<file path="src/rtl/mdio_frame_dri_pkg.sv">
// MDIO frame driver shared definitions: frame field codes, bit
// positions within the 64-bit frame, FSM state encoding and a helper
// that maps a frame bit index to the state that transmits it.
package mdio_frame_dri_pkg;

    localparam logic [1:0] ST_CODE  = 2'b01;
    localparam logic [1:0] OP_READ  = 2'b10;
    localparam logic [1:0] OP_WRITE = 2'b01;
    localparam logic [1:0] TA_WRITE = 2'b10;
    // Read TA/data are not driven; ones keep the shifter harmless.
    localparam logic [1:0] TA_READ  = 2'b11;

    // Bit positions in the 64-bit frame (preamble is bits 0..31).
    localparam logic [5:0] PRE_LEN    = 6'd32;
    localparam logic [5:0] TA_FIRST   = 6'd46;
    localparam logic [5:0] TA_LAST    = 6'd47;
    localparam logic [5:0] DATA_FIRST = 6'd48;
    localparam logic [5:0] LAST_BIT   = 6'd63;

    typedef enum logic [2:0] {
        S_IDLE = 3'd0,
        S_PRE  = 3'd1,
        S_HDR  = 3'd2,
        S_TA   = 3'd3,
        S_DATA = 3'd4,
        S_DONE = 3'd5
    } state_t;

    function automatic state_t bit_state(input logic [5:0] b);
        if (b < PRE_LEN)         return S_PRE;
        else if (b < TA_FIRST)   return S_HDR;
        else if (b < DATA_FIRST) return S_TA;
        else                     return S_DATA;
    endfunction

endpackage

</file>
<file path="src/rtl/mdio_clk_en.sv">
// MDC divider: counts 0..2*CLK_DIV-1 per bit while run is high.
// Ports: clk, rst_n (sync, active-low), run; mdc, rise (first MDC-high
// cycle, used to sample), fall (last cycle of the bit period).
module mdio_clk_en #(
    parameter int CLK_DIV = 10
) (
    input  logic clk,
    input  logic rst_n,
    input  logic run,
    output logic mdc,
    output logic rise,
    output logic fall
);

    localparam int CW = $clog2(2 * CLK_DIV);
    localparam logic [CW-1:0] HALF = CW'(CLK_DIV);
    localparam logic [CW-1:0] LAST = CW'(2 * CLK_DIV - 1);

    logic [CW-1:0] cnt;
    logic [CW-1:0] cnt_nx;

    always_comb begin
        cnt_nx = (cnt == LAST) ? '0 : cnt + CW'(1);
    end

    assign rise = run && (cnt == HALF);
    assign fall = run && (cnt == LAST);

    // mdc is registered from the next count so it is high exactly
    // while cnt is in the upper half of the bit period.
    always_ff @(posedge clk) begin
        if (!rst_n || !run) begin
            cnt <= '0;
            mdc <= 1'b0;
        end else begin
            cnt <= cnt_nx;
            mdc <= (cnt_nx >= HALF);
        end
    end

endmodule

</file>
<file path="src/rtl/mdio_frame_dri.sv">
// MDIO (clause 22) frame driver: one 64-bit read or write frame per op_exec.
// Ports: op_* request/response, busy, eth_mdc, mdio_o/mdio_oe/mdio_i pad.
module mdio_frame_dri
    import mdio_frame_dri_pkg::*;
#(
    parameter logic [4:0] PHY_ADDR = 5'h07,
    parameter int         CLK_DIV  = 10
) (
    input  logic        clk,
    input  logic        rst_n,
    input  logic        op_exec,
    input  logic        op_rh_wl,
    input  logic [4:0]  op_addr,
    input  logic [15:0] op_wr_data,
    output logic        op_done,
    output logic        op_rd_ack,
    output logic [15:0] op_rd_data,
    output logic        busy,
    output logic        eth_mdc,
    output logic        mdio_o,
    output logic        mdio_oe,
    input  logic        mdio_i
);

    state_t      state;
    logic        rd;
    logic [63:0] sreg;
    logic [5:0]  bcnt;
    logic [5:0]  bnext;
    logic [63:0] frame;
    logic        run;
    logic        rise;
    logic        fall;

    assign run   = state inside {S_PRE, S_HDR, S_TA, S_DATA};
    assign bnext = bcnt + 6'd1;
    assign frame = {32'hFFFF_FFFF, ST_CODE,
                    op_rh_wl ? OP_READ : OP_WRITE,
                    PHY_ADDR, op_addr,
                    op_rh_wl ? TA_READ : TA_WRITE,
                    op_rh_wl ? 16'hFFFF : op_wr_data};

    mdio_clk_en #(.CLK_DIV(CLK_DIV)) u_clk_en (
        .clk  (clk),
        .rst_n(rst_n),
        .run  (run),
        .mdc  (eth_mdc),
        .rise (rise),
        .fall (fall)
    );

    always_ff @(posedge clk) begin
        op_done <= 1'b0;
        if (!rst_n) begin
            state      <= S_IDLE;
            busy       <= 1'b0;
            op_rd_ack  <= 1'b1;
            op_rd_data <= 16'h0000;
            mdio_oe    <= 1'b0;
            mdio_o     <= 1'b1;
            rd         <= 1'b0;
            sreg       <= '0;
            bcnt       <= '0;
        end else begin
            unique case (state)
                S_IDLE: begin
                    if (op_exec) begin
                        // Bit 0 goes out now; the rest waits in sreg.
                        rd      <= op_rh_wl;
                        sreg    <= {frame[62:0], 1'b0};
                        mdio_o  <= frame[63];
                        mdio_oe <= 1'b1;
                        busy    <= 1'b1;
                        bcnt    <= '0;
                        state   <= S_PRE;
                    end
                end
                S_DONE: begin
                    busy  <= 1'b0;
                    state <= S_IDLE;
                end
                default: begin
                    if (rise && bcnt == TA_LAST)
                        op_rd_ack <= rd & mdio_i;
                    if (rise && rd && bcnt >= DATA_FIRST)
                        op_rd_data <= {op_rd_data[14:0], mdio_i};
                    if (fall) begin
                        if (bcnt == LAST_BIT) begin
                            op_done <= 1'b1;
                            mdio_oe <= 1'b0;
                            mdio_o  <= 1'b1;
                            bcnt    <= '0;
                            state   <= S_DONE;
                        end else begin
                            bcnt    <= bnext;
                            state   <= bit_state(bnext);
                            mdio_o  <= sreg[63];
                            sreg    <= {sreg[62:0], 1'b0};
                            // Reads release the line from TA onward.
                            mdio_oe <= !(rd && bnext >= TA_FIRST);
                        end
                    end
                end
            endcase
        end
    end

endmodule

</file>
<file path="config.mk">
export PLATFORM = asap7
export DESIGN_NAME = mdio_frame_dri
export DESIGN_NICKNAME = d
export VERILOG_FILES = /design/src/rtl/mdio_frame_dri_pkg.sv /design/src/rtl/mdio_clk_en.sv /design/src/rtl/mdio_frame_dri.sv
export SDC_FILE = /design/constraint.sdc
export NUM_CORES = 1
export LEC_CHECK = 0
export BUFFER_PORTS_ARGS = -buffer_cell BUFx2_ASAP7_75t_R
export CAP_MARGIN = 20
export CORE_AREA = 1 1 11.9 12.1
export CORNER = WC
export CTS_BUF_LIST = BUFx8_ASAP7_75t_R BUFx16f_ASAP7_75t_R
export DETAILED_ROUTE_END_ITERATION = 10
export DIE_AREA = 0 0 12.9 13.1
export GPL_TIMING_DRIVEN = 0
export PLACE_DENSITY = 0.82
export SYNTH_ARGS = -nofsm -noshare
export SYNTH_HDL_FRONTEND = slang
export SYNTH_SLANG_ARGS = --single-unit
</file>
<file path="constraint.sdc">
# times in ps, capacitances in fF
create_clock -name clk -period 530 [get_ports clk]
set_clock_uncertainty 20 [all_clocks]
set_input_delay 53 -clock clk [delete_from_list [all_inputs] [get_ports clk]]
set_output_delay 53 -clock clk [all_outputs]
set_load 0.5 [all_outputs]
</file>
* Yosys cells after proc, flatten, opt, wreduce, memory -nomap -nowiden
Cells that the tools add are included.
** Storage, ports and cells
- Input bits :: 26
- Output and inout port bits :: 22
- Flip-flop bits (word level) :: 101
- Word-level logic and storage cells :: 88
** Cells by class
- Muxes and demuxes :: 28
- Reductions and logical operators :: 24
- Add/sub/neg operators :: 2
- Magnitude comparators :: 6
- Bitwise logic cells :: 5
- Eq/ne operators :: 11
** Operators by type and width (count)
- 2-to-1 mux 64 bit :: 3
- case mux 64 bit (2 select lines) :: 1
- less-than comparator 6 bit (second input constant) :: 3
- 2-to-1 mux 3 bit :: 6
- 2-to-1 mux 6 bit :: 3
- 2-to-1 mux 16 bit :: 1
- equality test 6 bit (second input constant) :: 2
- >= comparator 6 bit (second input constant) :: 2
- case mux 6 bit (2 select lines) :: 1
- AND reduction 2 bit :: 5
- 2-to-1 mux 1 bit :: 7
- adder 6 x 1 -> 6 bit (second input constant) :: 1
- equality test 3 x 2 -> 1 bit (second input constant) :: 2
- equality test 3 bit (second input constant) :: 2
- logical AND 1 bit :: 6
- case mux 1 bit (2 select lines) :: 3
- case mux 3 bit (2 select lines) :: 1
- adder 5 x 1 -> 5 bit (second input constant) :: 1
- equality test 5 x 4 -> 1 bit (second input constant) :: 1
- equality test 5 bit (second input constant) :: 1
- >= comparator 5 x 4 -> 1 bit (second input constant) :: 1
- 2-to-1 mux 5 bit :: 1
- inverter 1 bit :: 4
- AND reduction 4 bit :: 1
- 14 further kinds :: 17

* Logic depth before layout (Yosys ltp)
Gate-level depths: netlist of run 1.
- Word-level depth :: 8
- Depth in mapped cells :: 9
- Gate-level depth less buffers :: 5

* Hierarchy
A second synthesis of run 1 with hierarchy kept.
** Unflattened totals
- Cell total of the unflattened synthesis :: 528
- Area, all modules :: 71.879 sq um
** By module, submodules not included
- mdio_frame_dri :: area each 66.835 sq um, seq. area each 27.410 sq um, cells an instance 488, times used 1
- mdio_clk_en :: area each 5.045 sq um, seq. area each 1.750 sq um, cells an instance 40, times used 1

* Least setup slack after synthesis of run 1
Ideal clock, no wire load.
- Kind :: register to register
- Start point :: register bcnt[4]
- End point :: register sreg[11]
- Required time :: 482.4 ps
- Clock period less this slack :: 475.7 ps
- Setup time :: 27.6 ps
- Buffers on the path :: 3
- Arrival time :: 428.2 ps
- Slack :: 54.3 ps
- Stages on the path, launching flop included :: 9
- Cells stage by stage :: DFFHQNx1 BUFx6f OR5x1 NOR2x2 OA31x2 BUFx6f AO21x1 OA211x2 BUFx2
** Between the ends
- Longest elaborated chain between the ends :: 3
** RTL lines
- from (decl) :: line mdio_frame_dri.sv:28 : logic [5:0] bcnt;
- from (signal assigned) :: line mdio_frame_dri.sv:95 : bcnt <= bnext;
- equality test 6 bit :: line mdio_frame_dri.sv:88 : if (bcnt == LAST_BIT) begin
- inequality test 2 x 1 -> 1 bit (no source line)
- AND reduction 4 bit (no source line)
- to (signal assigned) :: line mdio_frame_dri.sv:70 : sreg <= {frame[62:0], 1'b0};
- to (signal assigned) :: line mdio_frame_dri.sv:98 : sreg <= {sreg[62:0], 1'b0};
- to (decl) :: line mdio_frame_dri.sv:27 : logic [63:0] sreg;
No other way between the ends.
A chain may end at the register's enable or synchronous reset.

* Final worst setup path of run 1
- Start point :: register bcnt[4]
- End point :: register sreg[14]
The elaborated chain is that of the path after synthesis.

==> summary.txt, run 1 <==
Power and ir drop
  • Total power: 404 uW
  • VDD IR max: 3.55 mV
  • P_leak: between 0.9 and 1 uW
  • Power per cell area: 5120 mW/mm^2

Placement
  • Hpwl dp: 901 microns
  • Placed cell count: about 640
  • # port buffers: 46
  • GPL Wtd Cong: between 0.5 and 0.6

Route
  • Vias per cell: 7.22
  • Routed Antenna Nets: 0
  • 1st-pass router iterations: 4
  • Routed wire length: 1260 microns
  • Iteration-0 DRC Markers: 75
  • Detailed-route DRC error count: 0
  • WL/cell: 1.93 microns
  • DR vias: 4724

Floorplan
  • Die outline height: 13.1 microns
  • Placement Rows: 40
  • Initial Util: 0.594
  • Die width: 12.9 microns
  • IO Count: 48
  • Core footprint: 117 sq um
  • Die area: 169 sq um

Clock tree
  • CTS sink cnt: 100
  • CTS H-tree lvls: 3
  • Hold_buf cts: 0
  • Root buf cell: BUFx8
  • CTS tree: built
  • Cts bufs inserted: 9
  • Clock Latency Late Sink: 80 ps
  • CTS max path bufs: 2
  • Reg clk slew, reported paths: ~30 ps

Yosys
  • Sequential area share after synthesis: 0.418
  • Post-synth top area share: 0.418
  • Post-synthesis compound-gate area fraction: 0.279
  • Avg Synthesized Cell Area: approximately 0.14 sq um
  • Unique cell type count in the Yosys netlist: 32
  • Xor and xnor fraction of the mapped netlist area: 0.0115
  • Synth Register Bits: 100
  • Largest family of logic cells by synthesized area: compound AO/OA/AOI/OAI gates
  • Net count after synthesis: 536
  • Post-Synthesis Cells: a little over 500
  • Simple logic cell fraction of the synthesized area: 0.167
  • Adder-cell share of the synthesized area: 0
  • Mapped cell area: 69.7 sq um
  • Post-synth top area cell: DFFHQNx1
  • Top cells by area, synth: DFFHQNx1, OA211x2, AOI221x1
  • Yosys synthesis warning count: 1

Worst setup path
  • Slowest cell on crit path: OR5x1
  • Critical Path Start Type: register
  • Worst stage delay on the critical path: 98 ps
  • Required time of the critical path: 572 ps
  • CP arrival: 550 ps
  • CP Cell Sequence: BUFx6f -> OR5x1 -> NOR2x2 -> OA31x2 -> BUFx6f -> AO21x1 -> OA211x2 -> BUFx2
  • CP max FO: 10
  • Most frequent CP cell: BUFx6f
  • Critical Path Sink Type: register
  • Critical path class: reg -> reg

GRT
  • Grt ovf: 0
  • Pin count of the biggest net entering global routing: 19
  • First-pass GRT wire length: 2040 microns
  • GRT Total Usage: 0.0926
  • Number of global-route vias before repair: 4448

Layout
  • Post-route insts no fill: 654
  • # fillers: 593
  • Finished Core Util: 0.674
  • Layout Nets: between 500 and 600
  • Synthesis-to-layout area growth: 13.3%
  • Share of layout cells above drive strength 1: 0.432
  • N_diodes: 0

Timing
  • Setup Viol. Count Final: 0
  • Worst Tran Pin Value: 104 ps
  • Final hold vios: 0
  • Max-slew violation count: 0
  • Slew headroom: 0.675
  • Final Cycle Share: 0.959
  • Fin Setup TNS: 0 ps
  • Fmax: a little under 2000 MHz
  • Post-route minimum period: 508 ps
  • RSZ-0062 raised after global routing: no

Job
  • Max-cap violations: 0

Status
  • Status: finished clean

Worst hold path
  • Hold Path Class: in -> reg
-- final timing paths --
path	slack, ps	cells after the start	endpoint	startpoint
min	19	4	sreg[21]$_SDFFE_PN0P_	op_addr[2]
max	22	8	sreg[14]$_SDFFE_PN0P_	bcnt[4]$_SDFFE_PN0P_
min reg2reg	57	1	sreg[63]$_SDFFE_PN0P_	sreg[62]$_SDFFE_PN0P_
max reg2reg	22	8	sreg[14]$_SDFFE_PN0P_	bcnt[4]$_SDFFE_PN0P_
-- cell usage in the layout, fill, tap and decap left out, types with 11 or more instances in the layout --
| cell | n |
|---|---|
| DFFHQNx1 | 100 |
| INVx1 | 55 |
| AO21x1 | 21 |
| OA211x2 | 51 |
| AND2x2 | 16 |
| AOI211x1 | 13 |
| NAND2x1 | 33 |
| OA21x2 | 16 |
| NOR2x1 | 11 |
| AOI221x1 | 28 |
| OR3x1 | 22 |
| AND3x1 | 18 |
| BUFx2 | 108 |
| OR2x2 | 15 |
-- cell type report --
class | instances | area (sq um) | share of cell area
clock inverters | 4 | 1.06 | 0.0135
clock buffers | 12 | 2.39 | 0.0303
repair buffers | 48 | 3.50 | 0.0443
well taps | 80 | 2.33 | 0.0295
plain buffers | 77 | 6.24 | 0.0790
multi-input cells | 278 | 31.9 | 0.404
flip-flops and latches | 100 | 29.2 | 0.369
inverters | 55 | 2.41 | 0.0305
-- synth_stat cells --
cell type	number
OR3x1	22
AND3x1	18
AOI21x1	3
OA211x2	51
AND5x1	1
AND4x1	4
AO31x2	1
BUFx6f	6
XNOR2x2	3
AO221x1	1
BUFx4f	1
NOR3x1	1
OAI21x1	3
OR2x2	15
DFFHQNx1	100
BUFx3	10
AND4x2	1
OA21x2	16
AOI211x1	13
INVx1	55
BUFx2	60
OR5x1	3
AO32x1	6
OR4x1	3
NAND2x1	33
OA31x2	1
NOR2x1	11
AOI221x1	28
AO21x1	21
NOR2x2	1
XOR2x2	2
AND2x2	16
-- critical path, delay by kind of cell, from the launching register on --
family | cells | cell delay [ps]
compound gates | 3 | 134
buf+inv | 3 | 105
flops | 1 | 83
simple gates | 2 | 145
-- cells by family (layout without fill, tap and decap cells) --
family	count (synthesis)	count (layout)
xor gates and xnor gates	5	5
and+or+nand+nor	129	129
buffers and inverters	132	196
DFF	100	100
AOI/OAI and AO/OA	144	144
-- per-stage QoR --
step	setup WS (ps)	area [sq um]	hold slack, ps
floorplan	54.3	69.7	60.2
global placement	25.0	75.4	62.2
detailed placement	20.6	75.4	63.3
CTS	18.7	78.8	18.1
global route	8.25	79.0	18.4
finish	21.7	79.0	19.1
-- sequential cells by signal (all words and copies together) (netlist names) --
signal and flops:
sreg 63, bcnt 6, rd 1, busy 1, mdio_o 1, op_done 1
u_clk_en.cnt 5, op_rd_ack 1, op_rd_data 16, u_clk_en.mdc 1, state 3, mdio_oe 1
-- routing by layer --
layer	vias up	GRT usage	routed length [microns]
M1	1868	-	-
M2	2584	0.207	495
M3	227	0.194	642
M4	45	0.0230	84
M5	0	0.0281	39
M6	0	0	0
M7	-	0	0
-- timing repair --
action / in CTS / in global routing
resized for setup: 0 / 0
setup buffers: 0 / 2
setup endpoints to repair: 0 / 1
-- power by group --
part	internal (uW)	switching, uW
combinational	32.1	30.9
sequential	192	7.07
clock	74.9	66.1
total	299	104
(Power assumes the default switching activity.)
==> inputs of run 2 (changes only) <==
--- a/config.mk
+++ b/config.mk
@@ -9,3 +9,3 @@
 export CAP_MARGIN = 20
-export CORE_AREA = 1 1 11.9 12.1
+export CORE_AREA = 1 1 12.1 12.3
 export CORNER = WC
@@ -13,3 +13,3 @@
 export DETAILED_ROUTE_END_ITERATION = 10
-export DIE_AREA = 0 0 12.9 13.1
+export DIE_AREA = 0 0 13.1 13.3
 export GPL_TIMING_DRIVEN = 0
@@ -18,2 +18,4 @@
 export SYNTH_HDL_FRONTEND = slang
+export SYNTH_HIERARCHICAL = 1
+export SYNTH_MINIMUM_KEEP_SIZE = 0
 export SYNTH_SLANG_ARGS = --single-unit
==> constraint.sdc (replaced) <==
# times in ps, capacitances in fF
create_clock -name clk -period 530 [get_ports clk]
set_clock_uncertainty 20 [all_clocks]
set_input_delay 26.5 -clock clk [delete_from_list [all_inputs] [get_ports clk]]
set_output_delay 26.5 -clock clk [all_outputs]
set_load 0.5 [all_outputs]
==> run 2 against run 1 <==
The run now ends with setup timing unresolved. Power grew 3.4%. Setup slack got worse by 29 ps. Clock power fell by 19%. Count of clock-buffer cells in the layout fell by 2. Combinational power rose by 53%. Flip-flop and latch count is the same. Critical path depth grew 2. Sequential power increased by 3%. Final area up 1.9%.
==> summary.txt, run 2 <==
Clock tree
  • Clock Latency Late Sink: 78 ps (about the same)
  • Root buf cell: BUFx8
  • CTS tree: built
  • CTS H-tree lvls: 3 (unchanged)
  • Cts bufs inserted: 9 (unchanged)
  • CTS max path bufs: 2 (unchanged)
  • Reg clk slew, reported paths: 27 ps (-3 ps)
  • CTS sink cnt: 100 (unchanged)

Worst hold path
  • Hold Path Class: in -> reg
  • Hold Path End: u_clk_en/mdc$_SDFF_PP0_
  • Hold_sp: rst_n
  • Hold Path Depth: 3 (-1)

Worst setup path
  • Setup slack on the worst flop-to-flop path: -7 ps (-29 ps)
  • FF-to-FF End: sreg[7]$_SDFFE_PN0P_
  • Worst stage delay on the critical path: 82 ps (-15 ps)
  • Crit path from: state[0]$_SDFFE_PN0P_
  • Most frequent CP cell: BUFx6f
  • Reg2Reg Depth: 10 (+2)
  • CP arrival: 591 ps (+41 ps)
  • RR Startpoint: state[0]$_SDFFE_PN0P_
  • Critical path class: reg -> reg
  • CP Cell Sequence: BUFx6f -> NAND2x2 -> XNOR2x2 -> AND4x2 -> AO21x1 -> OA21x2 -> BUFx12f -> OR3x1 -> OA211x2 -> BUFx6f
  • Slowest cell on crit path: DFFHQNx1
  • Critical Path Start Type: register
  • Critical Path Sink Type: register
  • CP max FO: 10 (unchanged)
  • Required time of the critical path: 584 ps (+12 ps)

GRT
  • Pin count of the biggest net entering global routing: 17 (-2)
  • First-pass GRT wire length: 2040 microns (about the same)
  • Grt ovf: 0 (unchanged)
  • GRT Total Usage: 0.0888 (-0.00384)
  • Number of global-route vias before repair: 4573 (+2.8%)

Route
  • Top Metal Used: M5
  • Routed wire length: 1220 microns (-3.0%)
  • WL/cell: 1.84 microns (-4.9%)
  • Iteration-0 DRC Markers: 69 (-8.0%)
  • WL M3: 599 microns (-6.7%)
  • DR vias: 4740 (+0.34%)
  • Routed Antenna Nets: 0 (unchanged)
  • WL M2: 480 microns (-3.0%)
  • Detailed-route DRC error count: 0 (unchanged)
  • Vias per cell: 7.11 (-1.6%)
  • 1st-pass router iterations: 4 (unchanged)
  • M4 wire length: 99 microns (+18%)

Floorplan
  • Core footprint: 123 sq um (+4.5%)
  • Die width: 13.1 microns (+1.6%)
  • IO Count: 48 (unchanged)
  • Initial Util: 0.587 (-0.00785)
  • Die area: 174 sq um (+3.1%)
  • Die outline height: 13.3 microns (+1.5%)
  • Placement Rows: 41 (+2.5%)

Job
  • Max-cap violations: 0 (unchanged)

Timing
  • Post-route minimum period: 537 ps (+28.9 ps)
  • Slew headroom: 0.699 (+0.0239)
  • Min Hold Slack: 3.99 ps (-15.1 ps)
  • Fmax: 1860 MHz (-5.4%)
  • Setup Viol. Count Final: 13 (+13)
  • Final Cycle Share: 1.01 (+0.0546)
  • Setup ws final: -7.26 ps (-28.9 ps)
  • Worst Tran Pin Value: 96.2 ps (-7.66 ps)
  • Max-slew violation count: 0 (unchanged)
  • RSZ-0062 raised after global routing: yes
  • Final hold vios: 0 (unchanged)

Power and ir drop
  • Combinational share of power: 0.233 (+0.076)
  • Sw Pwr: 111 uW (+6.5%)
  • Switching Share: 0.265 (+0.00783)
  • P_leak: 1.02 uW (+5.0%)
  • P_int: 306 uW (+2.3%)
  • VDD IR max: 3.27 mV (-7.8%)
  • Register share of total power: 0.495 (about the same)
  • Power per cell area: 5190 mW/mm^2 (+1.4%)
  • Total power: 418 uW (+3.4%)
  • Clock power frac: 0.272 (-0.077)

Layout
  • N_diodes: 0 (unchanged)
  • Share of layout cells above drive strength 1: 0.448 (+0.0158)
  • Final instance area: 80.5 sq um (+1.9%)
  • Layout Nets: 606 (+1.8%)
  • Highest-count cells in the layout ignoring fill and taps: DFFHQNx1, BUFx2, INVx1, OA211x2, OR3x1
  • Most common cell after layout, fill and taps aside: DFFHQNx1
  • Biggest register: sreg
  • Largest regs: sreg (63), op_rd_data (16), bcnt (6)
  • Finished Core Util: 0.657 (-0.0168)
  • Max reg flops: 63 (unchanged)
  • Synthesis-to-layout area growth: 12.0%

Yosys
  • Post-synth top area share: 0.406 (-0.0128)
  • Unique cell type count in the Yosys netlist: 37 (+16%)
  • Mapped cell area: 71.9 sq um (+3.2%)
  • Net count after synthesis: 554 (+3.4%)
  • Post-synth top flop: DFFHQNx1
  • Synth Register Bits: 100 (unchanged)
  • Synth top cells by count: DFFHQNx1, BUFx2, INVx1
  • Post-synth top area cell: DFFHQNx1
  • Asr flop ratio synth: 0 (unchanged)
  • Top cells by area, synth: DFFHQNx1, AOI221x1, OA211x2
  • Avg Synthesized Cell Area: 0.136 sq um (-0.36%)
  • Post-Synthesis Cells: 528 (+3.5%)
  • Most frequent cell after synthesis: DFFHQNx1
  • Sequential area share after synthesis: 0.406 (-0.0128)
  • Yosys synthesis warning count: 33 (+32)

Placement
  • # port buffers: 46 (unchanged)
  • Hpwl dp: 870 microns (-3.5%)
  • GPL Wtd Cong: 0.545 (+3.2%)
  • Cell Area, Placed: 78.4 sq um (+4.0%)
  • Worst slack, placed: -74.2 ps (-94.8 ps)

Status
  • Failing checks: setup timing
  • Status: finished with violations
-- run 2: worst max path at each step --
stage / to / depth (start not counted)
after global routing: sreg[7]$_SDFFE_PN0P_ / 10
after detailed placement: sreg[9]$_SDFFE_PN0P_ / 11
after global placement: sreg[3]$_SDFFE_PN0P_ / 11
final: sreg[7]$_SDFFE_PN0P_ / 10
after CTS: op_rd_data[3]$_SDFFE_PN0P_ / 11
after floorplan: sreg[13]$_SDFFE_PN0P_ / 11
-- run 2: cell type report --
type                    instances  area [sq um]
clock inverters                 6         0.671
multi-input cells             275          32.0
flip-flops and latches        100          29.2
fillers                       611          42.0
repair buffers                 66          5.02
inverters                      63          2.77
plain buffers                  65          6.77
well taps                      82          2.39
clock buffers                  10          1.75
-- run 2: what timing repair did --
action	4_1_cts	5_1_grt
pin swaps	11	26
endpoints found under the hold margin	6	0
setup buffers	11	3
setup endpoints to repair	80	47
hold buffers	4	0
gates cloned	2	0
gates resized for setup	11	8
-- run 2: power groups by stage --
stage	clock (uW)	combinational, uW	sequential (uW)
2_1_floorplan	0	85.4	212
3_3_place_gp	0	95.4	213
3_5_place_dp	0	96.5	213
4_1_cts	115	98.2	207
5_1_grt	121	102	208
6_report	114	97.3	207
-- run 2: logic make-up after synthesis --
group / after synthesis / share of synthesized area
AND/OR/NAND/NOR: 124 / 0.158
AO/OA/AOI/OAI: 145 / 0.268
XOR/XNOR: 6 / 0.0134
buffers and inverters: 153 / 0.155
flip-flops: 100 / 0.406
-- run 2: worst max-delay path, delay by kind of cell (launching register included) --
family                 cells  cell delay [ps]
flip-flops                 1               82
XOR/XNOR                   1               66
AND/OR/NAND/NOR            3              101
AO/OA/AOI/OAI              3              161
buffers and inverters      3               99
-- run 2: stage by stage --
stage                     TNS [ps]  cells
after detailed placement     -3606    656
after floorplan              -1043    528
after global placement       -3567    656
final                        -51.3    667
after global routing          -235    667
after CTS                     -109    679
-- run 2: metal layers --
layer  vias up  track usage
M1        1911            -
M2        2548        0.211
M3         242        0.170
M4          39       0.0206
M5           0       0.0357
M6           0            0
M7           -            0
==> inputs of run 3 (changes only) <==
Settings changed: CORE_AREA 1 1 12.1 12.3 to 1 1 11.6 12.8, DIE_AREA 0 0 13.1 13.3 to 0 0 12.6 13.8.
==> run 3 against run 2 <==
The run still ends with setup timing unresolved. Count of clock-buffer cells in the layout grew 2. Die area shrank 0.20%. Critical path type unchanged. Non-clock buffer count grew 3. Power grew 4.5%.
==> summary.txt, run 3 (synthesis gave the netlist of run 2 again) <==
Timing
  • Worst Tran Pin Value: 95.7 ps (-0.522 ps)
  • Post-route minimum period: 531 ps (-6.32 ps)
  • RSZ-0062 raised after global routing: yes
  • Final hold vios: 0 (unchanged)
  • Fmax: 1880 MHz (+1.2%)
  • Slew headroom: 0.701 (+0.00163)
  • Setup ws final: -0.943 ps (+6.32 ps)
  • Setup Viol. Count Final: 1 (-12)
  • Max-slew violation count: 0 (unchanged)
  • Final Cycle Share: 1.00 (-0.0119)

GRT
  • Number of global-route vias before repair: 4645 (+1.6%)
  • Grt ovf: 0 (unchanged)
  • Pin count of the biggest net entering global routing: 17 (unchanged)
  • GRT Total Usage: 0.0896 (+0.000809)
  • First-pass GRT wire length: 2080 microns (+2.3%)

Floorplan
  • Die width: 12.6 microns (-3.8%)
  • Die area: 174 sq um (-0.20%)
  • Die outline height: 13.8 microns (+3.8%)
  • Placement Rows: 43 (+4.9%)
  • IO Count: 48 (unchanged)
  • Core footprint: 122 sq um (-0.24%)
  • Initial Util: 0.588 (+0.00140)

Route
  • Routed Antenna Nets: 0 (unchanged)
  • Iteration-0 DRC Markers: 121 (+75%)
  • Detailed-route DRC error count: 0 (unchanged)
  • DR vias: 4780 (+0.84%)
  • Vias per cell: 7.09 (-0.20%)
  • 1st-pass router iterations: 4 (unchanged)
  • WL/cell: 1.85 microns (+0.82%)
  • Routed wire length: 1250 microns (+1.9%)

Clock tree
  • CTS H-tree lvls: 3 (unchanged)
  • Reg clk slew, reported paths: 27 ps (about the same)
  • CTS tree: built
  • Clock Latency Late Sink: 79 ps (about the same)
  • Root buf cell: BUFx8
  • Cts bufs inserted: 9 (unchanged)
  • CTS max path bufs: 2 (unchanged)
  • CTS sink cnt: 100 (unchanged)

Status
  • Failing checks: setup timing
  • Status: finished with violations

Placement
  • # port buffers: 46 (unchanged)
  • Worst slack, placed: -74.4 ps (-0.205 ps)
  • Placed cell count: 660 (+0.61%)
  • Hpwl dp: 863 microns (-0.76%)
  • GPL Wtd Cong: 0.557 (+2.2%)
  • Cell Area, Placed: 78.5 sq um (+0.15%)

Layout
  • Highest-count cells in the layout ignoring fill and taps: BUFx2, DFFHQNx1, INVx1, OA211x2, OR3x1
  • Layout Nets: 609 (+0.50%)
  • Largest regs: sreg (63), op_rd_data (16), bcnt (6)
  • Multi-input gate area: 31.8 sq um (-0.55%)
  • Post-route insts no fill: 674 (+1.0%)
  • Finished Core Util: 0.659 (+0.00228)
  • Max reg flops: 63 (unchanged)
  • FF/Latch Area: 29.2 sq um (unchanged)
  • Most common cell after layout, fill and taps aside: BUFx2
  • Synthesis-to-layout area growth: 12.1%
  • Biggest register: sreg
  • N_diodes: 0 (unchanged)
  • Share of layout cells above drive strength 1: 0.442 (-0.00569)
  • # fillers: 580 (-5.1%)
  • Final instance area: 80.6 sq um (+0.11%)

Worst setup path
  • Critical path class: reg -> reg
  • Slowest cell on crit path: OR4x2
  • CP max FO: 7 (-3)
  • Most frequent CP cell: BUFx3
  • RR Startpoint: state[2]$_SDFFE_PN0P_
  • FF-to-FF End: op_rd_data[8]$_SDFFE_PN0P_
  • Family with the most delay on the worst path: simple AND/OR/NAND/NOR gates
  • Required time of the critical path: 570 ps (-14 ps)
  • Critical Path Start Type: register
  • CP arrival: 571 ps (-20 ps)
  • Critical Path Sink Type: register
  • Sum of buffers and inverters on the critical path: 4 (+1)
  • Setup slack on the worst flop-to-flop path: -0.9 ps (+6 ps)
  • Worst stage delay on the critical path: 93 ps (+11 ps)
  • Reg2Reg Depth: 10 (unchanged)
  • CP Cell Sequence: BUFx6f -> XNOR2x2 -> AND4x1 -> AND3x1 -> INVx1 -> OR4x2 -> BUFx3 -> NAND2x1 -> OA211x2 -> BUFx3

Job
  • Max-cap violations: 0 (unchanged)

Worst hold path
  • Hold_sp: rst_n
  • Hold Path Depth: 3 (unchanged)
  • Hold Path End: u_clk_en/mdc$_SDFF_PP0_
  • Hold Path Class: in -> reg

Power and ir drop
  • VDD IR max: 3.46 mV (+5.9%)
  • P_leak: 1.01 uW (-0.81%)
  • Power per cell area: 5420 mW/mm^2 (+4.4%)
  • Total power: 437 uW (+4.5%)
[run 3: worst max path at each step]
| stage | from | cells past startpoint | slack [ps] | to |
|---|---|---|---|---|
| 2_1_floorplan | state[1]$_SDFFE_PN0P_ | 11 | -41 | sreg[13]$_SDFFE_PN0P_ |
| 3_3_place_gp | state[1]$_SDFFE_PN0P_ | 11 | -73 | sreg[3]$_SDFFE_PN0P_ |
| 3_5_place_dp | state[1]$_SDFFE_PN0P_ | 11 | -74 | sreg[8]$_SDFFE_PN0P_ |
| 4_1_cts | state[0]$_SDFFE_PN0P_ | 11 | -16 | op_rd_data[6]$_SDFFE_PN0P_ |
| 5_1_grt | state[1]$_SDFFE_PN0P_ | 10 | -17 | op_rd_data[8]$_SDFFE_PN0P_ |
| 6_report | state[2]$_SDFFE_PN0P_ | 10 | -0.9 | op_rd_data[8]$_SDFFE_PN0P_ |
[run 3: worst register-to-register path, stage delays in order, from the launching register on]
cell      delay (ps)
DFFHQNx1          86
BUFx6f            35
XNOR2x2           50
AND4x1            47
AND3x1            46
INVx1             16
OR4x2             93
BUFx3             44
NAND2x1           13
OA211x2           40
BUFx3             24
[run 3: layout make-up]
class	count	share of cell area
multi-input combinational	275	0.395
buffer	55	0.0657
timing repair buffer	79	0.0751
tap	86	0.0311
sequential	100	0.362
inverter	63	0.0344
clock buffer	12	0.0315
clock inverter	4	0.00579
[run 3: per-stage QoR]
step                setup TNS (ps)  hold slack, ps
finish                      -0.943            4.04
global route                 -53.1            2.19
CTS                           -115           0.764
detailed placement           -3741            56.2
global placement             -3596            56.5
floorplan                    -1043            9.36
[run 3: power by group]
| part | total (uW) | switching [uW] | internal (uW) |
|---|---|---|---|
| clock network | 137 | 60.0 | 77.1 |
| logic | 92.5 | 41.7 | 50.1 |
| registers | 207 | 9.11 | 198 |
| total | 437 | 111 | 325 |
[run 3: timing repair]
item	in CTS	in global routing
gates cloned	2	1
endpoints found under the setup margin	76	43
pin swaps	17	25
resized for setup	13	6
hold buffers	4	0
setup buffers	14	12
endpoints found under the hold margin	7	0
[run 3: layer usage]
metal  up-vias  routed length (microns)  GRT usage
M7           -                        0          0
M6           0                        0          0
M5           0                       50     0.0393
M4          45                       86     0.0196
M3         251                      607      0.178
M2        2567                      503      0.202
M1        1917                        -          -
